File: config.mk
export PLATFORM = ihp-sg13g2
export DESIGN_NAME = multi_channel_data_synchronizer
export DESIGN_NICKNAME = d
export VERILOG_FILES = /design/src/rtl/multi_channel_data_synchronizer.sv
export SDC_FILE = /design/constraint.sdc
export NUM_CORES = 1
export LEC_CHECK = 0
export BUFFER_PORTS_ARGS = -buffer_cell sg13g2_buf_2
export CAP_MARGIN = 20
export CORE_UTILIZATION = 40
export DETAILED_ROUTE_END_ITERATION = 10
export PLACE_DENSITY = 0.68
export SETUP_SLACK_MARGIN = 0.1
export SLEW_MARGIN = 30
export SYNTH_ARGS = -nofsm -noshare
export SYNTH_HDL_FRONTEND = slang
export SYNTH_SLANG_ARGS = --single-unit
File: constraint.sdc
create_clock -name clk -period 0.8 [get_ports clk]
set_input_delay 0.16 -clock clk [delete_from_list [all_inputs] [get_ports clk]]
set_output_delay 0.16 -clock clk [all_outputs]
set_load 0.1 [all_outputs]
File: src/rtl/multi_channel_data_synchronizer.sv
// Destination-domain CDC receiver: per-channel enable synchronizer, level/toggle event
// detect, one-entry capture buffer with valid/ready, ack toggle back to source, sticky overrun.

module mcds_lane #(
  parameter int NUM_STAGES  = 3,
  parameter int BUS_WIDTH   = 8,
  parameter int TOGGLE_MODE = 0
) (
  input  logic                 clk,
  input  logic                 reset_n,
  input  logic                 en_in,
  input  logic [BUS_WIDTH-1:0] data_in,
  input  logic                 ready_in,
  input  logic                 clr_in,
  output logic                 valid_out,
  output logic [BUS_WIDTH-1:0] data_out,
  output logic                 pulse_out,
  output logic                 ack_out,
  output logic                 ovr_out
);
  logic [NUM_STAGES-1:0] sync_q, sync_d;
  logic                  prev_q, prev_d;
  logic                  valid_q, valid_d;
  logic [BUS_WIDTH-1:0]  data_q, data_d;
  logic                  pulse_q, pulse_d;
  logic                  ack_q, ack_d;
  logic                  ovr_q, ovr_d;
  logic                  s, evt;

  assign s   = sync_q[NUM_STAGES-1];
  assign evt = (TOGGLE_MODE != 0) ? (s ^ prev_q) : (s & ~prev_q);

  always_comb begin
    sync_d  = {sync_q[NUM_STAGES-2:0], en_in};
    prev_d  = s;
    valid_d = valid_q;
    data_d  = data_q;
    pulse_d = 1'b0;
    ack_d   = ack_q;
    ovr_d   = ovr_q & ~clr_in;
    if (!valid_q) begin
      if (evt) begin
        valid_d = 1'b1;
        data_d  = data_in;
        pulse_d = 1'b1;
      end
    end else if (ready_in) begin
      // Draining and refilling in one cycle is a legal handoff, not an overrun.
      ack_d = ~ack_q;
      if (evt) begin
        data_d  = data_in;
        pulse_d = 1'b1;
      end else begin
        valid_d = 1'b0;
      end
    end else if (evt) begin
      ovr_d = 1'b1;
    end
  end

  always_ff @(posedge clk or negedge reset_n) begin
    if (!reset_n) begin
      sync_q  <= '0;
      prev_q  <= 1'b0;
      valid_q <= 1'b0;
      data_q  <= '0;
      pulse_q <= 1'b0;
      ack_q   <= 1'b0;
      ovr_q   <= 1'b0;
    end else begin
      sync_q  <= sync_d;
      prev_q  <= prev_d;
      valid_q <= valid_d;
      data_q  <= data_d;
      pulse_q <= pulse_d;
      ack_q   <= ack_d;
      ovr_q   <= ovr_d;
    end
  end

  assign valid_out = valid_q;
  assign data_out  = data_q;
  assign pulse_out = pulse_q;
  assign ack_out   = ack_q;
  assign ovr_out   = ovr_q;
endmodule

module multi_channel_data_synchronizer #(
  parameter int NUM_STAGES   = 3,
  parameter int BUS_WIDTH    = 8,
  parameter int NUM_CHANNELS = 2,
  parameter int TOGGLE_MODE  = 0
) (
  input  logic                              clk,
  input  logic                              reset_n,
  input  logic [NUM_CHANNELS-1:0]           bus_enable_in,
  input  logic [NUM_CHANNELS*BUS_WIDTH-1:0] unsync_data_in,
  input  logic [NUM_CHANNELS-1:0]           sync_ready_in,
  input  logic [NUM_CHANNELS-1:0]           overrun_clear_in,
  output logic [NUM_CHANNELS-1:0]           sync_valid_out,
  output logic [NUM_CHANNELS*BUS_WIDTH-1:0] sync_data_out,
  output logic [NUM_CHANNELS-1:0]           enable_pulse_out,
  output logic [NUM_CHANNELS-1:0]           ack_toggle_out,
  output logic [NUM_CHANNELS-1:0]           overrun_out
);
  for (genvar c = 0; c < NUM_CHANNELS; c++) begin : g_ch
    mcds_lane #(
      .NUM_STAGES (NUM_STAGES),
      .BUS_WIDTH  (BUS_WIDTH),
      .TOGGLE_MODE(TOGGLE_MODE)
    ) u_lane (
      .clk      (clk),
      .reset_n  (reset_n),
      .en_in    (bus_enable_in[c]),
      .data_in  (unsync_data_in[c*BUS_WIDTH +: BUS_WIDTH]),
      .ready_in (sync_ready_in[c]),
      .clr_in   (overrun_clear_in[c]),
      .valid_out(sync_valid_out[c]),
      .data_out (sync_data_out[c*BUS_WIDTH +: BUS_WIDTH]),
      .pulse_out(enable_pulse_out[c]),
      .ack_out  (ack_toggle_out[c]),
      .ovr_out  (overrun_out[c])
    );
  end
endmodule

==> flow_summary.ini, run 1 <==
[global_route]
grt_pass1_wl_um = 5590
overflow = 0
grt_max_degree = 9
grt_pass1_vias = 826
antenna_found_initial = 0
grtUsageTotal = 0.0476

[clock_tree]
cts.path.max_buffers = 2
cts-root-buf = buf_4
holdBufCountCts = 0
clk_pin_slew_ps = 40
numCtsBuffers = 9
cts_max_level = 3
clock_latency_ps = 220
tritoncts = built
cts_sinks = 32

[pwr]
p_per_area_nw_per_um2 = 1480
p_leak_nw = 127
switchingPower_mw = 1.49
switching_share = 0.276
seqPwrFrac = 0.490
pwr-share-comb = 0.347
vdd_drop_max_v = 0.00961
power_mw = 5.41
clockPowerShare = 0.163
p_int_mw = 3.92

[worst_setup_path]
critical_path.slowest_cell = dfrbpq_2
worstPathRequired_ps = 890
critPathArrivalTime_ps = 880
path_cells = nand2b_2 -> nor2b_2 -> buf_2 -> mux2_1
start_kind = register
critPathKind = register to register
crit_family = flip-flops
crit_path_max_fanout = 3
critPathMaxStageDelay_ps = 210
end_kind = register
crit_buf_inv = 1

[synthesis]
synth_fp_nets = 98
synth_top_cell_by_area = dfrbpq_1
yosysSeqAreaShare = 0.736
ys_ff_latch = 32
synthCells = 74
synth_top_area_frac = 0.736
synth.area.top_cells = dfrbpq_1, mux2_1, buf_1
avgSynthCellArea_um2 = 28.8
ys_warn_count = 1
syn-cell-area_um2 = 2130
synth_cell_types = 10

[worst_hold_path]
hold_path_class = input pin to register

[timing]
period_needed_ps = 783
worst_pin_slew_ps = 116
drv_fanout = 0
setup_viol = 0
hold_violations = 0
slew-limit-headroom = 0.954
setup_tns_ps = 0
fin_ws_ps = 16.8
slew_viol_final = 0
clock.fmax_ghz = 1.28
skew_ps = 3.10
rsz0062_at_grt = yes
min_period_over_period = 0.979

[routing]
antenna_left = 0
via_count = 778
drtPass1Iterations = 3
drtIter0Drc = 39
via_per_inst = 4.96
wl_per_cell_um = 28.1
routed_wirelength_um = 4410
remaining_drc_errors = 0

[layout]
antenna-diode-count = 0
drive_gt1_frac = 0.580
area_growth_pct = 71.8
final_area_um2 = 3660
utilization = 0.742
nNetsFinal = 177

[floorplan]
core_um2 = 4930
die-area_um2 = 11700
start_util = 0.432
io-pin-count = 48
row_count = 18
dieWidth_um = 108
die_y_um = 108
nWellTaps = 0

[placed_design]
portBuffers = 47
dp_slack_ps = -27.3
hpwl_um = 2810
dpl-instance-area_um2 = 2610
globalplace.congestion = 0.556

[outcome]
status = finished clean

[run]
cap_violations = 0
==> layer usage <==
layer | up-vias | wire length, um | share of wire | GRT usage
Metal3 | 2 | 1960 | 0.44 | 0.0769
Metal4 | 0 | 6 | 0.0014 | 0
Metal5 | - | 0 | 0 | 0
Metal1 | 424 | - | - | -
Metal2 | 352 | 2440 | 0.55 | 0.118
==> final cells by class <==
type,count,area [um^2]
fillers,187,1270
flip-flops and latches,32,1610
clock buffers,15,174
repair buffers,78,1420
multi-input cells,32,457
==> flip-flops by register name, summed over array words and instances, names as in the netlist <==
register               cells
g_ch.u_lane.data_out      16
g_ch.u_lane.sync_q         6
g_ch.u_lane.ack_out        2
g_ch.u_lane.ovr_out        2
g_ch.u_lane.prev_q         2
g_ch.u_lane.pulse_out      2
g_ch.u_lane.valid_out      2
==> cells in the final DEF (no fill, tap or decap) <==
| cell type | instances |
|---|---|
| mux2_1 | 16 |
| buf_16 | 17 |
| dfrbpq_1 | 9 |
| buf_8 | 9 |
| nand2b_1 | 4 |
| buf_4 | 10 |
| dfrbpq_2 | 23 |
| nor2b_2 | 2 |
| nand2b_2 | 2 |
| buf_1 | 29 |
| nand2_1 | 4 |
| o21ai_1 | 2 |
| buf_2 | 28 |
| xnor2_1 | 2 |
==> Yosys cell counts <==
| cell | number |
|---|---|
| buf_1 | 8 |
| buf_8 | 2 |
| dfrbpq_1 | 32 |
| mux2_1 | 16 |
| nand2_1 | 4 |
| nand2b_1 | 4 |
| nand2b_2 | 2 |
| nor2b_2 | 2 |
| o21ai_1 | 2 |
| xnor2_1 | 2 |
==> timing repair <==
action | in CTS | in global routing
gates cloned | 0 | 0
setup endpoints to repair | 39 | 40
setup buffers | 1 | 18
gates resized for setup | 53 | 20
endpoints found under the hold margin | 0 | 0
==> final timing paths <==
check,startpoint,to,slack [ps],cells after the start
worst max register to register,g_ch[1].u_lane.valid_out$_DFF_PN0_,g_ch[1].u_lane.data_out[6]$_DFFE_PN0P_,20,4
max in group asynchronous,reset_n,g_ch[1].u_lane.data_out[0]$_DFFE_PN0P_,420,2
worst max-delay path,g_ch[1].u_lane.valid_out$_DFF_PN0_,g_ch[1].u_lane.data_out[6]$_DFFE_PN0P_,20,4
min in group asynchronous,reset_n,g_ch[0].u_lane.ack_out$_DFFE_PN0P_,180,1
worst min-delay path,bus_enable_in[0],g_ch[0].u_lane.sync_q[0]$_DFF_PN0_,30,1
worst min register to register,g_ch[1].u_lane.sync_q[0]$_DFF_PN0_,g_ch[1].u_lane.sync_q[1]$_DFF_PN0_,190,0
==> power by group through the flow <==
stage / clock network [mW] / logic, mW / registers, mW
CTS: 0.891 / 1.45 / 2.60
floorplan: 0 / 0.422 / 3.05
global placement: 0 / 1.16 / 2.55
global route: 0.967 / 1.94 / 2.66
detailed placement: 0 / 1.16 / 2.56
finish: 0.883 / 1.88 / 2.65
==> through the flow <==
stage          hold slack [ps]  std cells
6_report                  32.1        157
5_1_grt                   12.5        157
4_1_cts                   25.7        139
3_5_place_dp               186        123
3_3_place_gp               185        123
2_1_floorplan              184         74
==> logic make-up (layout without fill, tap and decap cells) <==
group,count (synthesis),count (layout),share of synthesized area
compound gates,2,2,0.00852
xor+xnor,2,2,0.0136
buf+inv,10,93,0.0494
flops,32,32,0.736
mux,16,16,0.136
simple gates,12,12,0.0562
Note: power is estimated with default switching activity, not from simulation.
==> run 2: changes to the inputs <==
Settings changed: SETUP_SLACK_MARGIN 0.1 to default.
==> run 2 against run 1 <==
  * Largest power group unchanged
  * Clock-buffer cell count fell by 6
  * Total power down 17%
  * Sequential power is 5% lower
  * Wire length fell by 20%
  * Highest routed layer is now Metal3
  * Sequential cell count unchanged
  * Global-route usage is 0.17 points lower
  * Register-to-register slack improved by 20 ps
==> flow_summary.ini, run 2 (synthesis gave the netlist of run 1 again) <==
[outcome]
status = finished clean

[routing]
remaining_drc_errors = 0
via_per_inst = 5.13
antenna_left = 0
drtPass1Iterations = 3
via_count = 672
drtIter0Drc = 14
routed_wirelength_um = 3520
wl_per_cell_um = 26.9

[worst_setup_path]
critPathKind = register to primary output
timing.rr.start = g_ch[0].u_lane.valid_out$_DFF_PN0_
critPathMaxStageDelay_ps = 210
crit_path_max_fanout = 3
rrSetupSlack_ps = 40
crit_family = flip-flops
end_kind = primary output
critPathArrivalTime_ps = 600
worstPathRequired_ps = 640
crit_buf_inv = 1
critical_path.slowest_cell = dfrbpq_1
reg2reg_depth = 4
path_cells = buf_4
start_kind = register
r2r_end = g_ch[0].u_lane.data_out[3]$_DFFE_PN0P_

[worst_hold_path]
hold_end = g_ch[0].u_lane.sync_q[0]$_DFF_PN0_
hold_path_class = input pin to register
hold_depth = 1
min_from = bus_enable_in[0]

[layout]
multi_input_area_um2 = 468
largest_register_ffs = 16
fin_cells = 131
antenna-diode-count = 0
area_growth_pct = 33.4
nNetsFinal = 157
regArea_um2 = 1570
final_area_um2 = 2840
drive_gt1_frac = 0.519
final_cell_mix = dfrbpq_1, buf_4, buf_2, mux2_1, buf_1
final_common_cell = dfrbpq_1
final.fill_count = 252

[clock_tree]
cts-root-buf = buf_4
cts.path.max_buffers = 2
numCtsBuffers = 9
tritoncts = built
clock_latency_ps = 210
clk_pin_slew_ps = 40
cts_sinks = 32
holdBufCountCts = 0
cts_max_level = 3

[floorplan]
core_um2 = 4930
nWellTaps = 0
start_util = 0.432
dieWidth_um = 108
die_y_um = 108
die-area_um2 = 11700
row_count = 18
io-pin-count = 48

[global_route]
overflow = 0
antenna_found_initial = 0
grt_pass1_wl_um = 5320
grt_max_degree = 9
grtUsageTotal = 0.0458
grt_pass1_vias = 803

[pwr]
vdd_drop_max_v = 0.0120
p_per_area_nw_per_um2 = 1590
pwr-share-comb = 0.276
switching_share = 0.287
p_int_mw = 3.21
p_leak_nw = 154
clockPowerShare = 0.165
switchingPower_mw = 1.29
seqPwrFrac = 0.558
power_mw = 4.51

[placed_design]
placedCellCount = 121
portBuffers = 47
globalplace.congestion = 0.521
hpwl_um = 2820
dpl-instance-area_um2 = 2560

[timing]
setup_tns_ps = 0
period_needed_ps = 760
whs_ps = 33.2
clock.fmax_ghz = 1.32
slew-limit-headroom = 0.913
min_period_over_period = 0.950
slew_viol_final = 0
hold_violations = 0
worst_pin_slew_ps = 218
drv_fanout = 0
setup_viol = 0
skew_ps = 3.59

[run]
cap_violations = 0
==> run 2: cell count changes in the layout (fill, tap and decap cells not counted), sizes merged <==
cell and change:
buf -26
==> run 2: cell type report <==
cell class                 instances  share of cell area
sequential                        32               0.552
timing repair buffer              58               0.237
clock buffer                       9              0.0460
multi-input combinational         32               0.165
==> run 2: layer usage <==
metal	track usage	routed length, um	part of all wire
Metal2	0.109	1930	0.55
Metal3	0.0775	1590	0.45
Metal4	0	0	0
Metal5	0	0	0
==> run 2: timing repair <==
item / in CTS / in global routing
resized for setup: 4 / 22
setup endpoints to repair: 4 / 32
setup buffers: 0 / 1
==> run 2: how the worst max path moves through the flow <==
stage                                           start                                      to  slack, ps  cells past startpoint
6_report           g_ch[0].u_lane.valid_out$_DFF_PN0_                       sync_valid_out[0]         40                      1
2_1_floorplan  g_ch[0].u_lane.data_out[0]$_DFFE_PN0P_  g_ch[0].u_lane.data_out[0]$_DFFE_PN0P_         60                      1
5_1_grt            g_ch[0].u_lane.valid_out$_DFF_PN0_                       sync_valid_out[0]         -3                      1
3_3_place_gp                         sync_ready_in[0]  g_ch[0].u_lane.data_out[4]$_DFFE_PN0P_        -20                      5
3_5_place_dp                         sync_ready_in[0]  g_ch[0].u_lane.data_out[3]$_DFFE_PN0P_        -40                      5
4_1_cts        g_ch[0].u_lane.data_out[3]$_DFFE_PN0P_                        sync_data_out[3]          1                      1
==> run 2: through the flow <==
stage,setup WS [ps],util
after floorplan,60.6,-
after global placement,-19.4,0.520
after detailed placement,-37.1,0.520
after CTS,1.29,0.550
after global routing,-2.79,0.576
final,40.2,0.576
==> run 2: power by group through the flow <==
| stage | combinational [mW] | clock, mW | sequential, mW |
|---|---|---|---|
| after global placement | 1.15 | 0 | 2.52 |
| after detailed placement | 1.15 | 0 | 2.53 |
| after global routing | 1.29 | 0.838 | 2.54 |
| after CTS | 1.17 | 0.762 | 2.51 |
| final | 1.25 | 0.744 | 2.52 |
| after floorplan | 0.423 | 0 | 3.01 |
==> run 3: changes to the inputs <==
--- a/config.mk
+++ b/config.mk
@@ -6,9 +6,10 @@
 export NUM_CORES = 1
 export LEC_CHECK = 0
+export ABC_AREA = 1
 export BUFFER_PORTS_ARGS = -buffer_cell sg13g2_buf_2
 export CAP_MARGIN = 20
 export CORE_UTILIZATION = 40
 export DETAILED_ROUTE_END_ITERATION = 10
-export PLACE_DENSITY = 0.68
+export PLACE_DENSITY = 0.67
 export SLEW_MARGIN = 30
 export SYNTH_ARGS = -nofsm -noshare
==> constraint.sdc (replaced) <==
create_clock -name clk -period 0.95 [get_ports clk]
set_input_delay 0.095 -clock clk [delete_from_list [all_inputs] [get_ports clk]]
set_output_delay 0.095 -clock clk [all_outputs]
set_load 0.1 [all_outputs]
==> run 3 against run 2 <==
  * Largest power group unchanged
  * Utilization shrank 4.5 points
  * Clock-buffer cell count is the same
  * Global-route usage grew 0.11 points
  * Cell area shrank 0.70%
  * Sequential share of layout area grew 0.33 points
  * Critical endpoint is now g_ch[0].u_lane.data_out[2]$_DFFE_PN0P_
  * Register-to-register slack gained 130 ps
  * Die area grew 2.9%
==> flow_summary.ini, run 3 <==
[worst_setup_path]
start_kind = register
critPathKind = register to register
rrSetupSlack_ps = 170
worstPathRequired_ps = 1050
critPathArrivalTime_ps = 870
end_kind = register
crit_path_max_fanout = 8

[placed_design]
hpwl_um = 2980
placedCellCount = 163
dp_slack_ps = 189
globalplace.congestion = 0.490
portBuffers = 47

[floorplan]
io-pin-count = 48
dieWidth_um = 110
core_um2 = 5310
die_y_um = 110
die-area_um2 = 12000
start_util = 0.418
nWellTaps = 0
row_count = 19

[pwr]
vdd_drop_max_v = 0.00637
p_leak_nw = 171
p_per_area_nw_per_um2 = 1270
power_mw = 3.59

[synthesis]
syn-cell-area_um2 = 2220
synth_top_area_frac = 0.706
synth_top_cell_by_area = dfrbpq_1
synth_comb_area_leader = simple AND/OR/NAND/NOR gates
yosysSeqAreaShare = 0.706
synth.area.top_cells = dfrbpq_1, nand2_1, nand3_1
synth_simple_gate_area_frac = 0.217
avgSynthCellArea_um2 = 19.5
synth-compound-area-share = 0.00817
synth_cell_types = 12
ys_warn_count = 1
yosysMostFrequentCell = nand2_1
synth_fp_nets = 138
synth_commonest_cells = nand2_1, dfrbpq_1, nand3_1, buf_1, inv_1
ys_ff_latch = 32
synthCells = 114
muxShareOfSynthArea = 0
synth_flop_cell = dfrbpq_1
synth_xor_area_frac = 0.0131

[clock_tree]
clk_pin_slew_ps = 40
cts_max_level = 3
cts.path.max_buffers = 2
cts_sinks = 32
tritoncts = built
cts-root-buf = buf_4
clock_latency_ps = 210
numCtsBuffers = 9

[routing]
wl_per_cell_um = 21.7
routed_wirelength_um = 3770
via_count = 859
antenna_left = 0
remaining_drc_errors = 0
via_per_inst = 4.94
drtPass1Iterations = 2
drtIter0Drc = 16

[global_route]
grt_max_degree = 9
grt_pass1_wl_um = 5940
overflow = 0
antenna_found_initial = 0
grt_pass1_vias = 911
grtUsageTotal = 0.0469

[timing]
clock.fmax_ghz = 1.29
fin_ws_ps = 174
rsz0062_at_grt = no
skew_ps = 3.50
whs_ps = 55.0
min_period_over_period = 0.816
period_needed_ps = 776
worst_pin_slew_ps = 224
setup_tns_ps = 0
drv_fanout = 0
slew-limit-headroom = 0.911
setup_viol = 0
hold_violations = 0
slew_viol_final = 0

[layout]
drive_gt1_frac = 0.356
final_common_cell = buf_2
final.fill_count = 312
antenna-diode-count = 0
fin_cells = 174
area_growth_pct = 27.0
largest_register_ffs = 16
final_cell_mix = buf_2, nand2_1, dfrbpq_1, nand3_1, buf_1
nNetsFinal = 200

[worst_hold_path]
hold_path_class = input pin to register

[run]
cap_violations = 0

[outcome]
status = finished clean
-- run 3: cell count changes after synthesis --
cell and change:
inv_2 +2, nand3_1 +16, nand2b_2 -2, inv_1 +6
nor2_2 +2, mux2_1 -16, nand2_1 +34, buf_2 +2
buf_8 -2, nand2b_1 -2, nor2b_2 -2, nand2_2 +2
-- run 3: per-stage QoR --
stage                      util  area, um^2
after global routing      0.531        2820
after global placement    0.501        2660
after detailed placement  0.501        2660
final                     0.531        2820
after CTS                 0.531        2820
after floorplan               -        2220
-- run 3: cell type report --
type | instances | area (um^2) | area share
multi-input cells | 64 | 530 | 0.188
inverters | 8 | 47.2 | 0.0167
flip-flops and latches | 32 | 1570 | 0.556
repair buffers | 61 | 546 | 0.194
clock buffers | 9 | 131 | 0.0463
-- run 3: what timing repair did --
action | in CTS | in global routing
gates resized for setup | 0 | 0
hold buffers | 2 | 0
setup buffers | 0 | 0
hold endpoints to repair | 2 | 0
-- run 3: cells by family (layout without fill, tap and decap cells) --
logic type      count (synthesis)  count (layout)
simple gates                   60              60
flops                          32              32
buf+inv                        18              78
compound gates                  2               2
xor+xnor                        2               2
-- run 3: worst max-delay path, cell delays in order (launching register included) --
cell	delay, ps
dfrbpq_1	200
nand2_1	120
nand2_2	60
buf_1	160
nand2_1	90
nand2_1	40
-- run 3: worst paths after layout --
path / startpoint / end / cells past startpoint
max: g_ch[0].u_lane.valid_out$_DFF_PN0_ / g_ch[0].u_lane.data_out[2]$_DFFE_PN0P_ / 5
min: unsync_data_in[13] / g_ch[1].u_lane.data_out[5]$_DFFE_PN0P_ / 3
max reg2reg: g_ch[0].u_lane.valid_out$_DFF_PN0_ / g_ch[0].u_lane.data_out[2]$_DFFE_PN0P_ / 5
min reg2reg: g_ch[0].u_lane.sync_q[1]$_DFF_PN0_ / g_ch[0].u_lane.sync_q[2]$_DFF_PN0_ / 0
max in group asynchronous: reset_n / g_ch[1].u_lane.valid_out$_DFF_PN0_ / 2
min in group asynchronous: reset_n / g_ch[0].u_lane.data_out[5]$_DFFE_PN0P_ / 1
-- run 3: power by group --
part,total (mW),internal (mW),switching [mW]
Clock,0.638,0.345,0.293
Combinational,0.868,0.175,0.693
Sequential,2.09,2.03,0.0571
Total,3.59,2.55,1.04
-- run 3: routing by layer --
metal	wire length, um	part of all wire	vias to the layer above	global-route usage
Metal5	0	0	-	0
Metal4	20	0.0053	0	0
Metal3	1320	0.35	4	0.0597
Metal2	2440	0.65	356	0.139
Metal1	-	-	499	-
